==> src/rtl/ppu_pkg.sv <==
// Shared types and constants for the memory-port arbiter.
package ppu_pkg;

  localparam int unsigned DATA_W         = 32;
  localparam int unsigned FAIR_LIMIT_DEF = 3;

  // Arbiter state encoding
  typedef enum logic [1:0] {
    IDLE    = 2'b00,
    GNT_IF  = 2'b01,
    GNT_MEM = 2'b10
  } arb_state_e;

  // Latched command for the shared port (address is kept separately since its width is a parameter)
  typedef struct packed {
    logic [DATA_W-1:0] wdata;
    logic              rw;
    logic              size;
  } port_cmd_t;

  // True in either grant state
  function automatic logic is_grant(input arb_state_e s);
    return (s == GNT_IF) || (s == GNT_MEM);
  endfunction

endpackage

==> src/rtl/arb_fair_counter.sv <==
// Saturating count of consecutive MEM grants made while IF was waiting.
module arb_fair_counter
  import ppu_pkg::*;
#(
  parameter int unsigned LIMIT = FAIR_LIMIT_DEF
) (
  input  logic clk,
  input  logic rst_n,
  input  logic i_inc,
  input  logic i_clr,
  output logic o_at_limit_c
);

  localparam int unsigned CNT_W = (LIMIT < 1) ? 1 : $clog2(LIMIT + 1);

  logic [CNT_W-1:0] r_cnt;

  // Clear wins; increment saturates at LIMIT
  always_ff @(posedge clk or negedge rst_n) begin
    if (!rst_n) begin
      r_cnt <= '0;
    end else if (i_clr) begin
      r_cnt <= '0;
    end else if (i_inc && (r_cnt != CNT_W'(LIMIT))) begin
      r_cnt <= r_cnt + CNT_W'(1);
    end
  end

  assign o_at_limit_c = (r_cnt == CNT_W'(LIMIT));

endmodule

==> src/rtl/mem_port_arbiter.sv <==
// Two-requester (instruction fetch / data memory) arbiter for one shared memory port.
// MEM has strict priority; define ARB_FAIR_EN to force an IF grant after
// FAIR_LIMIT back-to-back MEM grants while IF is waiting.
module mem_port_arbiter
  import ppu_pkg::*;
#(
  parameter int unsigned ADDR_W     = 8,
  parameter int unsigned FAIR_LIMIT = FAIR_LIMIT_DEF
) (
  input  logic              Clk,
  input  logic              Clr,
  // instruction fetch requester
  input  logic              if_req,
  input  logic [ADDR_W-1:0] if_addr,
  output logic [31:0]       if_data,
  output logic              if_ack,
  output logic              if_stall,
  // data memory requester
  input  logic              mem_req,
  input  logic [ADDR_W-1:0] mem_addr,
  input  logic [31:0]       mem_wdata,
  input  logic              mem_rw,
  input  logic              mem_size,
  output logic [31:0]       mem_rdata,
  output logic              mem_ack,
  output logic              mem_stall,
  // shared port
  output logic              p_en,
  output logic [ADDR_W-1:0] p_addr,
  output logic [31:0]       p_wdata,
  output logic              p_rw,
  output logic              p_size,
  input  logic [31:0]       p_rdata,
  input  logic              p_rdy
);

  arb_state_e        r_state;
  arb_state_e        w_next;
  logic [ADDR_W-1:0] r_addr;
  port_cmd_t         r_cmd;

  logic w_arb;
  logic w_gnt_if;
  logic w_gnt_mem;
  logic w_fair_force;

  // IDLE is the arbitration cycle; a grant is the transition out of it
  assign w_arb     = (r_state == IDLE);
  assign w_gnt_if  = w_arb & (w_next == GNT_IF);
  assign w_gnt_mem = w_arb & (w_next == GNT_MEM);

`ifdef ARB_FAIR_EN
  logic w_at_limit;

  arb_fair_counter #(
    .LIMIT(FAIR_LIMIT)
  ) u_fair (
    .clk          (Clk),
    .rst_n        (Clr),
    .i_inc        (w_gnt_mem & if_req),
    .i_clr        (w_gnt_if | (w_arb & ~if_req)),
    .o_at_limit_c (w_at_limit)
  );

  assign w_fair_force = w_at_limit & if_req;
`else
  logic w_unused_fair;

  assign w_unused_fair = ^FAIR_LIMIT;
  assign w_fair_force  = 1'b0;
`endif

  // State register
  always_ff @(posedge Clk or negedge Clr) begin
    if (!Clr) begin
      r_state <= IDLE;
    end else begin
      r_state <= w_next;
    end
  end

  // Next-state: arbitrate in IDLE, hold a grant until the port reports ready
  always_comb begin
    w_next = r_state;
    case (r_state)
      IDLE: begin
        if (w_fair_force) begin
          w_next = GNT_IF;
        end else if (mem_req) begin
          w_next = GNT_MEM;
        end else if (if_req) begin
          w_next = GNT_IF;
        end
      end
      GNT_IF, GNT_MEM: begin
        if (p_rdy) begin
          w_next = IDLE;
        end
      end
      default: w_next = IDLE;
    endcase
  end

  // Capture the winner's command on the grant edge; IF is always a word read
  always_ff @(posedge Clk or negedge Clr) begin
    if (!Clr) begin
      r_addr <= '0;
      r_cmd  <= '0;
    end else if (w_gnt_mem) begin
      r_addr <= mem_addr;
      r_cmd  <= '{wdata: mem_wdata, rw: mem_rw, size: mem_size};
    end else if (w_gnt_if) begin
      r_addr <= if_addr;
      r_cmd  <= '{wdata: 32'h0, rw: 1'b0, size: 1'b0};
    end
  end

  assign p_en    = is_grant(r_state);
  assign p_addr  = r_addr;
  assign p_wdata = r_cmd.wdata;
  assign p_rw    = r_cmd.rw;
  assign p_size  = r_cmd.size;

  // Completion handshakes; a requester that withdrew gets no ack
  assign if_ack    = (r_state == GNT_IF)  & p_rdy & if_req;
  assign mem_ack   = (r_state == GNT_MEM) & p_rdy & mem_req;
  assign if_data   = if_ack  ? p_rdata : 32'h0;
  assign mem_rdata = mem_ack ? p_rdata : 32'h0;
  assign if_stall  = if_req  & ~if_ack;
  assign mem_stall = mem_req & ~mem_ack;

endmodule

==> config.mk <==
export PLATFORM = ihp-sg13g2
export DESIGN_NAME = mem_port_arbiter
export DESIGN_NICKNAME = d
export VERILOG_FILES = /design/src/rtl/ppu_pkg.sv /design/src/rtl/arb_fair_counter.sv /design/src/rtl/mem_port_arbiter.sv
export SDC_FILE = /design/constraint.sdc
export NUM_CORES = 1
export LEC_CHECK = 0
export BUFFER_PORTS_ARGS = -buffer_cell sg13g2_buf_2
export CORE_MARGIN = 22
export CORE_UTILIZATION = 47
export DETAILED_ROUTE_END_ITERATION = 10
export PLACE_DENSITY_LB_ADDON = 0.25
export SETUP_SLACK_MARGIN = 0.4
export SYNTH_ARGS = -nofsm -noshare
export SYNTH_HDL_FRONTEND = slang
export SYNTH_SLANG_ARGS = --single-unit
export TNS_END_PERCENT = 100
==> constraint.sdc <==
create_clock -name Clk -period 1.6 [get_ports Clk]
set_input_delay 0.08 -clock Clk [delete_from_list [all_inputs] [get_ports Clk]]
set_output_delay 0.08 -clock Clk [all_outputs]
set_load 0.01 [all_outputs]
**Yosys cells after proc, flatten, opt, wreduce, memory -nomap -nowiden**

Index checks and enable logic that the tools add are counted.

- Register bits: 44
- Bits in latches: 0
- Memory bits (writable): 0
- Memory bits (read-only): 0
- Bits of input ports: 87
- Output and inout bits: 111
- Word-level logic and storage cells: 33
- Memories kept: 0

- Add/subtract/negate cells: 0
- $mul: 0
- Div/mod/pow operators: 0
- $lt $le $gt $ge: 0
- Equal/unequal tests: 4
- Shift-type cells: 0
- Mux-type cells: 10
- Bitwise operators: 10
- Reductions and logical operators: 4

Operator list:

| operator | count |
|---|---|
| $mux W34 | 2 |
| $mux W32 | 2 |
| $mux W8 | 2 |
| $and A1 B1 Y1 | 8 |
| $mux W2 | 3 |
| $eq A2 B1 Y1 const B | 2 |
| $eq A2 B2 Y1 const B | 2 |
| $pmux W2 S2 | 1 |
| $logic_not A2 Y1 | 1 |
| $not A1 Y1 | 2 |
| $reduce_bool A2 Y1 | 1 |
| $reduce_or A2 Y1 | 1 |
| $logic_or A1 B1 Y1 | 1 |

**Logic depth before layout (Yosys ltp)**

Gate-level depths: netlist of the first run.

- Depth in word-level cells: 7
- Gate-level depth with buffers: 5
- Gate-level depth less buffers: 3

**Worst setup path before layout of the first run**

OpenSTA, ideal clock, no wires.

- Path type: flip-flop to flip-flop
- Start: reg r_state[1]
- End: reg r_cmd, in the netlist p_rw
- Setup time: 121 ps
- Arrival: 768 ps
- Data required time: 1479 ps
- Path slack: 710 ps
- Cell stages (with the launch flop): 6
- Path buffers: 2
- Clock period less this slack: 890 ps
- Cell sequence: dfrbpq_1 or2_1 buf_8 a21oi_2 buf_8 o21ai_1

- Word-level cells in the longest chain between the ends: 6
- Elaborated cells between the ends (all ways): 14
- Classes of those cells: eq/ne: 4; mux: 5; bitwise: 2; reduce/logical: 3

Ends and longest elaborated chain:

| what | RTL line | RTL |
|---|---|---|
| start, declared | mem_port_arbiter.sv:37 | `arb_state_e r_state;` |
| start signal, assigned | mem_port_arbiter.sv:78 | `r_state <= w_next;` |
| $eq A2 B1 Y1, or another cell as far along | mem_port_arbiter.sv:85 | `case (r_state)` |
| $reduce_or A2 Y1 or $mux W2 (tied branches) | mem_port_arbiter.sv:85, mem_port_arbiter.sv:89 |  |
| $pmux W2 S2 | mem_port_arbiter.sv:85 |  |
| $eq A2 B2 Y1 or $eq A2 B1 Y1 (tied branches) | mem_port_arbiter.sv:50, mem_port_arbiter.sv:49 |  |
| $and A1 B1 Y1 (on tied branches) | mem_port_arbiter.sv:50, mem_port_arbiter.sv:49 |  |
| $mux W34 or $reduce_bool A2 Y1 (tied branches) | - |  |
| end signal, assigned | mem_port_arbiter.sv:111 | `r_cmd <= '{wdata: mem_wdata, rw: mem_rw, size: mem_size};` |
| end signal, assigned | mem_port_arbiter.sv:114 | `r_cmd <= '{wdata: 32'h0, rw: 1'b0, size: 1'b0};` |
| end, declared | mem_port_arbiter.sv:40 | `port_cmd_t r_cmd;` |

Parallel ways exist; a longest one is shown, timed or not.
A chain may end at the register's enable or synchronous reset.

**Worst setup path after layout of the first run**

- Start: reg r_state[1]
- End: out mem_rdata[31]

- Word-level cells in the longest chain between the ends: 4

Ends and longest elaborated chain:

| what | RTL line | RTL |
|---|---|---|
| $eq A2 B2 Y1 | mem_port_arbiter.sv:126 | `assign mem_ack = (r_state == GNT_MEM) & p_rdy & mem_req;` |
| $and A1 B1 Y1 (2 in a row) | mem_port_arbiter.sv:126 |  |
| $mux W32 | mem_port_arbiter.sv:128 | `assign mem_rdata = mem_ack ? p_rdata : 32'h0;` |
| end, declared | mem_port_arbiter.sv:24 | `output logic [31:0] mem_rdata,` |

No other way between the ends.

==> results.md, run 1 <==
* Starting density of the core at 0.489
* Placed Cells at 514
* Global-route wire length before repair at 20600 um
* Via count of the first global-routing pass at 2832
* Count of maximum capacitance violations at 0
* Number of detailed-route iterations in the first pass at 4
* Net count after synthesis at 388
* Metal4 routed WL at 228 um
* Min-Delay Path Depth at 3
* DRC marker count from the first detailed-route iteration at 159
* Run status: finished clean
* Sequential fraction of design power at 0.555
* Final Wtd Congestion at 0.580
* Startpoint type of the worst setup path: flip-flop
* Tcrit/Tclk final at 0.746
* IR Drop Worst-Case VDD at 0.00582 V
* Netlist area before placement at 0.00450 sq mm
* Root buffer selected by CTS: buf_4
* Sw frac at 0.278
* Critical setup path kind: flip-flop to primary output
* Unrepaired setup endpoints after global routing: true
* WL Metal3 at 5620 um
* Die ar. at 0.0201 sq mm
* Maximum clock skew at final layout at 0.00403 ns
* Busiest layer in global routing: Metal2
* Flop and latch count out of synthesis at 44
* Delay-heaviest family, CP: simple AND/OR/NAND/NOR gates
* Pins over their fanout limit at 0
* Metal3 capacity usage during global routing at 0.133
* Setup TNS after final layout at 0 ns
* Synthesis warning total at 1
* Number of distinct library cells after synthesis at 20
* Crit path required time at 1.52 ns
* Worst EP arrival at 1.11 ns
* Initial antenna violation count at 0
* Number of standard cells after synthesis at 301
* Clock buffers created by TritonCTS at 9
* Share of the synthesized area in the top cell type at 0.479
* Critical path cell sequence: nor2b_2 -> and3_2 -> buf_1 -> buf_2 -> and2_1 -> buf_2
* Number of standard-cell rows in the floorplan at 25
* DRC viols at 0
* Clock slew at the register clock pins of the worst setup and hold paths at 0.05 ns
* Synth-to-layout area growth at 48.1%
* Clock power share at 0.111
* Endpoint of the worst-slack reg-to-reg timing path: p_wdata[0]$_DFFE_PN0P_
* Internal portion of total power at 2.98 mW
* Largest driver fanout on the critical path at 6
* Core Region at 0.00921 sq mm
* ANT cells at 0
* Commonest cells after routing, fill and taps aside: buf_2 (199), and2_1 (64), inv_1 (49)
* Share of power burned in combinational logic at 0.334
* Top cells by area in the synthesized netlist: dfrbpq_1 (48%), and2_1 (13%), o21ai_1 (8.7%)
* Buffer and inverter count on the worst path at 3
* Total Wirelength at 14700 um
* Placed wire-length estimate at 12300 um
* Cell taking the most area after synthesis: dfrbpq_1
* DIE WIDTH at 142 um
* Metal2 track demand over resource at 0.263
* Final standard cell count with taps included and fillers excluded at 545
* Cell area after placement at 0.00623 sq mm
* Port Buffers at 197
* Slowest CP cell: dfrbpq_2
* Boundary Pins at 198
* Mean post-synth cell area at 15.0 sq um
* Count of final setup violators at 0
* GRT overflow at 0
* Pin count of the biggest net entering global routing at 9
* Power per cell area at 619 mW/mm^2
* Overall via count from detail_route at 2785
* Most common library cell in the layout ignoring fill and taps: buf_2
* Number of levels the H-tree was split into at 3
* Worst Reg-to-Reg Cells at 6
* Largest incremental delay on the critical path at 0.20 ns
* Layout cell share with drive strength beyond 1 at 0.415
* Overall global routing resource usage at 0.0947
* Clock latency reported for the late side of the worst-skew pair at 0.23 ns
* Metal2 WL at 8850 um
* Largest buffer count on any clock path at 2
* Remaining antenna violation count after routing at 0
* Most prevalent standard cell on the critical path: buf_2
* R2r setup slk at 0.50 ns
* Kind of path behind the tightest hold check: primary input to flip-flop
* Nature of the critical path endpoint: primary output
* Final Hold Vio Count at 0
* Number of well taps at 0
* Final min period at 1.19 ns
* Ratio of routed vias to standard cells at 5.11
* Beginning of the worst register-to-register path: r_state[1]$_DFF_PN0_
* Source of the worst hold timing path: mem_wdata[27]
* Post-route cell area at 0.00667 sq mm
* Max-slew headroom at 0.903
* Die Height at 142 um
* Net switching component of the power at 1.15 mW
* Seq/Total Area, Yosys at 0.479
* Number of max-slew violations in the final report at 0
* LEAKAGE at 211 nW
* Clk sinks at 44
* Main synth FF type: dfrbpq_1
* Metal4 usage in global routing at 0
* # nets final at 630
* Measured slew at the worst slew-check pin at 0.243 ns
* Hold EP: p_wdata[27]$_DFFE_PN0P_
* Peak Freq at 0.838 GHz
* CTS tree: built
* Final routed wire length divided by cell count at 27.0 um
==> worst max path at each step <==
| stage | cells past startpoint | slack (ns) | start | to |
|---|---|---|---|---|
| finish | 6 | 0.41 | r_state[1]$_DFF_PN0_ | mem_rdata[31] |
| global route | 6 | 0.34 | r_state[1]$_DFF_PN0_ | mem_rdata[31] |
| CTS | 6 | 0.39 | r_state[1]$_DFF_PN0_ | mem_rdata[14] |
| detailed placement | 6 | 0.45 | r_state[1]$_DFF_PN0_ | mem_rdata[14] |
| global placement | 5 | 0.51 | r_state[1]$_DFF_PN0_ | p_wdata[31]$_DFFE_PN0P_ |
| floorplan | 5 | 0.71 | r_state[1]$_DFF_PN0_ | p_rw$_DFFE_PN0P_ |
==> layout make-up <==
cell class,count,area [sq um]
timing repair buffer,254,2350
multi-input combinational,189,1760
clock inverter,4,21.8
inverter,45,245
sequential,44,2160
clock buffer,9,131
fill,444,2540
==> power groups by stage <==
| stage | combinational (mW) | clock, mW | sequential [mW] |
|---|---|---|---|
| global placement | 1.28 | 0 | 2.30 |
| floorplan | 0.600 | 0 | 2.38 |
| detailed placement | 1.31 | 0 | 2.31 |
| global route | 1.52 | 0.507 | 2.33 |
| finish | 1.38 | 0.458 | 2.29 |
| CTS | 1.34 | 0.463 | 2.30 |
==> metal layers <==
| metal | vias to the layer above | part of all wire |
|---|---|---|
| Metal5 | - | 0 |
| Metal4 | 0 | 0.016 |
| Metal3 | 42 | 0.38 |
| Metal2 | 1263 | 0.60 |
| Metal1 | 1480 | - |
==> Yosys cell counts, types with 2 or more instances <==
| cell | n |
|---|---|
| nand2b_1 | 8 |
| a221oi_1 | 8 |
| a21oi_1 | 2 |
| dfrbpq_1 | 44 |
| buf_8 | 10 |
| buf_2 | 2 |
| and3_1 | 2 |
| or2_1 | 10 |
| and2_1 | 64 |
| nand3_1 | 34 |
| nor2_1 | 11 |
| buf_4 | 2 |
| inv_1 | 45 |
| buf_1 | 9 |
| nor2b_1 | 2 |
| nor2_2 | 2 |
| o21ai_1 | 43 |
==> cells by family after synthesis <==
| family | after synthesis | synth area share |
|---|---|---|
| buf+inv | 68 | 0.132 |
| flops | 44 | 0.479 |
| compound gates | 55 | 0.122 |
| simple gates | 134 | 0.268 |
==> state kept, by name (all words and copies together), names as in the netlist <==
name,count
p_addr,8
p_wdata,32
p_rw,1
r_state,2
p_size,1
==> what timing repair did <==
action,in CTS,in global routing
hold buffers,0,2
hold endpoints to repair,0,2
setup buffers,4,12
pin swaps,2,5
resized for setup,13,15
setup endpoints to repair,59,66
==> worst min-delay path: stages <==
cell and delay, ns:
buf_2 0.06, nand3_1 0.04, o21ai_1 0.04
==> stage by stage <==
step           hold slack [ns]  power, mW  utilization  setup WS, ns
2_1_floorplan            0.177       2.98            -         0.710
3_3_place_gp             0.249       3.58        0.676         0.509
4_1_cts                 0.0133       4.10        0.699         0.393
3_5_place_dp             0.256       3.62        0.676         0.448
6_report                0.0176       4.13        0.724         0.407
5_1_grt                0.00265       4.36        0.724         0.337
(Power assumes the default switching activity.)
==> run 2: changes to the inputs <==
Settings changed: CORE_UTILIZATION 47 to 39.
Clock period 1.6 ns to 1.05 ns, I/O delays scaled along.
==> results.md, run 2 (synthesis gave the netlist of run 1 again) <==
* Run status: complete, but fails checks
* Violations in the final reports: negative setup slack
* Measured slew at the worst slew-check pin at 0.228 ns
* Metal2 track demand over resource at 0.259
* Largest buffer count on any clock path at 2
* Commonest cells after routing, fill and taps aside: buf_2 (202), and2_1 (64), inv_1 (49)
* Metal3 capacity usage during global routing at 0.111
* LEAKAGE at 297 nW
* Total Wirelength at 15800 um
* Layout cell share with drive strength beyond 1 at 0.428
* Global-route wire length before repair at 22300 um
* Synth-to-layout area growth at 74.7%
* Pins over their fanout limit at 0
* Final core utilization at 0.694
* Beginning of the worst register-to-register path: r_state[0]$_DFF_PN0_
* Peak Freq at 0.884 GHz
* Boundary Pins at 198
* Port Buffers at 197
* Pin count of the biggest net entering global routing at 9
* Via count of the first global-routing pass at 3013
* Ratio of routed vias to standard cells at 5.05
* Power per cell area at 898 mW/mm^2
* Critical setup path kind: flip-flop to primary output
* Most common library cell in the layout ignoring fill and taps: buf_2
* Number of well taps at 0
* Remaining antenna violation count after routing at 0
* Flip-flop count of the largest register, all copies and words added at 32
* Busiest layer in global routing: Metal2
* Max-slew headroom at 0.909
* Clock latency reported for the late side of the worst-skew pair at 0.23 ns
* Maximum clock skew at final layout at 0.00833 ns
* Endpoint of the worst-slack reg-to-reg timing path: p_size$_DFFE_PN0P_
* DRC viols at 0
* Crit path required time at 1.00 ns
* Clk sinks at 44
* Number of detailed-route iterations in the first pass at 4
* Unrepaired setup endpoints after global routing: true
* Number of levels the H-tree was split into at 3
* # nets final at 680
* Post-route cell area at 0.00787 sq mm
* CTS tree: built
* Source of the worst hold timing path: mem_addr[7]
* Die Height at 151 um
* Count of final setup violators at 68
* Root buffer selected by CTS: buf_4
* Starting density of the core at 0.398
* DRC marker count from the first detailed-route iteration at 104
* Total power after layout at 7.06 mW
* Placed wire-length estimate at 12100 um
* Final Hold Vio Count at 0
* Clock slew at the register clock pins of the worst setup and hold paths at 0.05 ns
* Clock buffers created by TritonCTS at 9
* Hold EP: p_addr[7]$_DFFE_PN0P_
* Tcrit/Tclk final at 1.08
* Final routed wire length divided by cell count at 26.4 um
* Startpoint type of the worst setup path: flip-flop
* Worst Reg-to-Reg Cells at 7
* Cell area after placement at 0.00640 sq mm
* Count of maximum capacitance violations at 0
* R2r setup slk at 0.05 ns
* GRT overflow at 0
* IR Drop Worst-Case VDD at 0.0125 V
* Number of max-slew violations in the final report at 0
* Kind of path behind the tightest hold check: primary input to flip-flop
* Number of standard-cell rows in the floorplan at 28
* Final min period at 1.13 ns
* Overall via count from detail_route at 3022
* Nature of the critical path endpoint: primary output
* Overall global routing resource usage at 0.0877
* Core Region at 0.0113 sq mm
* Fin worst setup slack at -0.0807 ns
* Largest driver fanout on the critical path at 7
* Min-Delay Path Depth at 3
* Metal4 usage in global routing at 0
* Worst EP arrival at 1.08 ns
* Die ar. at 0.0229 sq mm
* Initial antenna violation count at 0
* DIE WIDTH at 151 um
* ANT cells at 0
* Final Wtd Congestion at 0.582
==> run 2: worst max path at each step <==
| stage | end | cells past startpoint | from |
|---|---|---|---|
| floorplan | p_rw$_DFFE_PN0P_ | 5 | r_state[0]$_DFF_PN0_ |
| detailed placement | mem_rdata[9] | 5 | r_state[1]$_DFF_PN0_ |
| global placement | if_data[17] | 5 | r_state[0]$_DFF_PN0_ |
| global route | mem_rdata[24] | 6 | r_state[0]$_DFF_PN0_ |
| CTS | if_data[17] | 5 | r_state[0]$_DFF_PN0_ |
| finish | mem_rdata[14] | 6 | r_state[0]$_DFF_PN0_ |
==> run 2: through the flow <==
step | cells | hold WS (ns) | worst slack (ns) | TNS (ns)
global route | 598 | 0.00154 | -0.156 | -9.25
detailed placement | 522 | 0.225 | 0.0246 | 0
floorplan | 301 | 0.150 | 0.184 | 0
finish | 598 | 0.0100 | -0.0807 | -4.06
global placement | 522 | 0.225 | 0.0745 | 0
CTS | 588 | 0.0000924 | -0.0719 | -3.06
==> run 2: repair_timing <==
action,in CTS,in global routing
setup buffers,15,7
pin swaps,63,18
hold buffers,35,3
hold endpoints to repair,35,3
endpoints found under the setup margin,111,112
resized for setup,37,32
==> run 2: worst max-delay path, cell delays in order, from the launching register on <==
cell and delay (ns):
dfrbpq_2 0.20, buf_4 0.08, nor2b_2 0.06, and3_2 0.23, buf_8 0.11, and2_1 0.08, buf_2 0.09
==> run 2: power breakdown <==
part           switching, mW  internal, mW
registers              0.254          3.24
logic                   1.25          1.56
clock network          0.394         0.359
==> run 2: per-layer routing <==
metal   wire length [um]  vias to the layer above  part of all wire
Metal1                 -                     1585                 -
Metal2              9910                     1372              0.63
Metal5                18                        -            0.0011
Metal4               280                        4             0.018
Metal3              5590                       61              0.35
==> run 2: layout make-up <==
type | count | area (sq um)
Fill cell | 545 | 3460
Inverter | 45 | 245
Timing Repair Buffer | 304 | 3510
Multi-Input combinational cell | 189 | 1780
Clock inverter | 4 | 21.8
Sequential cell | 44 | 2160
Clock buffer | 12 | 152
==> run 3: changes to the inputs <==
Settings changed: CORE_UTILIZATION 39 to 30.
==> results.md, run 3 (synthesis gave the netlist of run 1 again) <==
* Run status: complete, but fails checks
* Violations in the final reports: negative setup slack
* R2r setup slk at 0.08 ns
* Largest buffer count on any clock path at 2
* Initial antenna violation count at 0
* Final Hold Vio Count at 0
* Final Wtd Congestion at 0.599
* Final core utilization at 0.538
* Clock power share at 0.101
* Die ar. at 0.0277 sq mm
* Core Region at 0.0148 sq mm
* Area of combinational cells with multiple inputs at 0.00178 sq mm
* Commonest cells after routing, fill and taps aside: buf_2 (213), and2_1 (64), inv_1 (49)
* WL Metal3 at 5850 um
* Ratio of routed vias to standard cells at 5.00
* Largest driver fanout on the critical path at 8
* Power per cell area at 891 mW/mm^2
* Count of final setup violators at 65
* Total Wirelength at 15600 um
* Layout cell share with drive strength beyond 1 at 0.438
* Port Buffers at 197
* Metal4 routed WL at 206 um
* Count of filler cells inserted in the layout at 855
* Peak Freq at 0.882 GHz
* Post-Place Worst Slack at 0.00827 ns
* Sequential cell area at 0.00216 sq mm
* GRT overflow at 0
* LEAKAGE at 501 nW
* DRC viols at 0
* Clock buffers created by TritonCTS at 9
* Max-slew headroom at 0.912
* Net switching component of the power at 1.89 mW
* Startpoint type of the worst setup path: flip-flop
* Number of levels the H-tree was split into at 3
* Final routed wire length divided by cell count at 26.0 um
* Most common library cell in the layout ignoring fill and taps: buf_2
* Die Height at 167 um
* Kind of path behind the tightest hold check: primary input to asynchronous set/reset pin
* Synth-to-layout area growth at 76.8%
* Nature of the critical path endpoint: primary output
* Clock latency reported for the late side of the worst-skew pair at 0.24 ns
* Number of well taps at 0
* Crit path required time at 1.00 ns
* Sequential fraction of design power at 0.492
* Final min period at 1.13 ns
* Placed Cells at 520
* Maximum clock skew at final layout at 0.00321 ns
* Remaining antenna violation count after routing at 0
* Placed wire-length estimate at 12400 um
* Pin count of the biggest net entering global routing at 9
* Count of maximum capacitance violations at 0
* Pins over their fanout limit at 0
* Metal2 WL at 9580 um
* Root buffer selected by CTS: buf_4
* Fin worst setup slack at -0.0840 ns
* Starting density of the core at 0.304
* Unrepaired setup endpoints after global routing: true
* Hold slack at 0.0476 ns
* Flip-flop count of the largest register, all copies and words added at 32
* Tcrit/Tclk final at 1.08
* IR Drop Worst-Case VDD at 0.0132 V
* ANT cells at 0
* Share of power burned in combinational logic at 0.407
* Measured slew at the worst slew-check pin at 0.221 ns
* # nets final at 686
* Via count of the first global-routing pass at 3079
* Boundary Pins at 198
* Clock slew at the register clock pins of the worst setup and hold paths at 0.05 ns
* Sw frac at 0.266
* Critical setup path kind: flip-flop to primary output
* Number of standard-cell rows in the floorplan at 32
* Internal portion of total power at 5.21 mW
* DRC marker count from the first detailed-route iteration at 125
* Clk sinks at 44
* Final standard cell count with taps included and fillers excluded at 601
* Total power after layout at 7.10 mW
* Number of detailed-route iterations in the first pass at 4
* Global-route wire length before repair at 22600 um
* Number of max-slew violations in the final report at 0
* CTS tree: built
* Worst EP arrival at 1.08 ns
* DIE WIDTH at 167 um
* Overall global routing resource usage at 0.0739
* Overall via count from detail_route at 3003
-- run 3: layout make-up --
cell class / instances / share of cell area
Timing Repair Buffer: 310 / 0.455
Sequential cell: 44 / 0.271
Multi-Input combinational cell: 189 / 0.224
Inverter: 45 / 0.0308
Clock buffer: 9 / 0.0164
Clock inverter: 4 / 0.00273
-- run 3: final timing paths --
kind,startpoint,endpoint,depth (start not counted)
hold / removal,Clr,p_wdata[23]$_DFFE_PN0P_,1
hold reg to reg,p_wdata[28]$_DFFE_PN0P_,p_wdata[28]$_DFFE_PN0P_,2
max in group asynchronous,Clr,p_wdata[21]$_DFFE_PN0P_,3
min in group Clk,if_req,r_state[0]$_DFF_PN0_,3
setup reg to reg,r_state[1]$_DFF_PN0_,p_addr[7]$_DFFE_PN0P_,7
setup / recovery,r_state[0]$_DFF_PN0_,if_data[6],5
-- run 3: layer usage --
layer	track usage	vias to the layer above	part of all wire
Metal2	0.206	1366	0.61
Metal3	0.101	46	0.37
Metal4	0.000974	0	0.013
Metal5	0	-	0
Metal1	-	1591	-
-- run 3: power groups by stage --
stage / clock network (mW) / registers, mW / logic [mW]
floorplan: 0 / 3.63 / 0.913
global placement: 0 / 3.52 / 2.10
detailed placement: 0 / 3.53 / 2.12
CTS: 0.744 / 3.49 / 2.43
global route: 0.798 / 3.54 / 3.15
finish: 0.715 / 3.49 / 2.89
-- run 3: worst max-delay path: stages, from the launching register on --
cell and delay (ns):
dfrbpq_2 0.22, nor2b_2 0.12, and3_2 0.22, buf_8 0.11
and2_1 0.09, buf_2 0.09
-- run 3: what timing repair did --
action,in CTS,in global routing
pin swaps,68,43
setup buffers,11,15
endpoints found under the hold margin,41,1
endpoints found under the setup margin,111,113
resized for setup,33,37
hold buffers,41,1
-- run 3: per-stage QoR --
| stage | instance area, sq um | TNS, ns |
|---|---|---|
| finish | 7960 | -3.92 |
| global route | 7960 | -8.62 |
| CTS | 7510 | -4.62 |
| detailed placement | 6380 | 0 |
| global placement | 6380 | 0 |
| floorplan | 4510 | 0 |
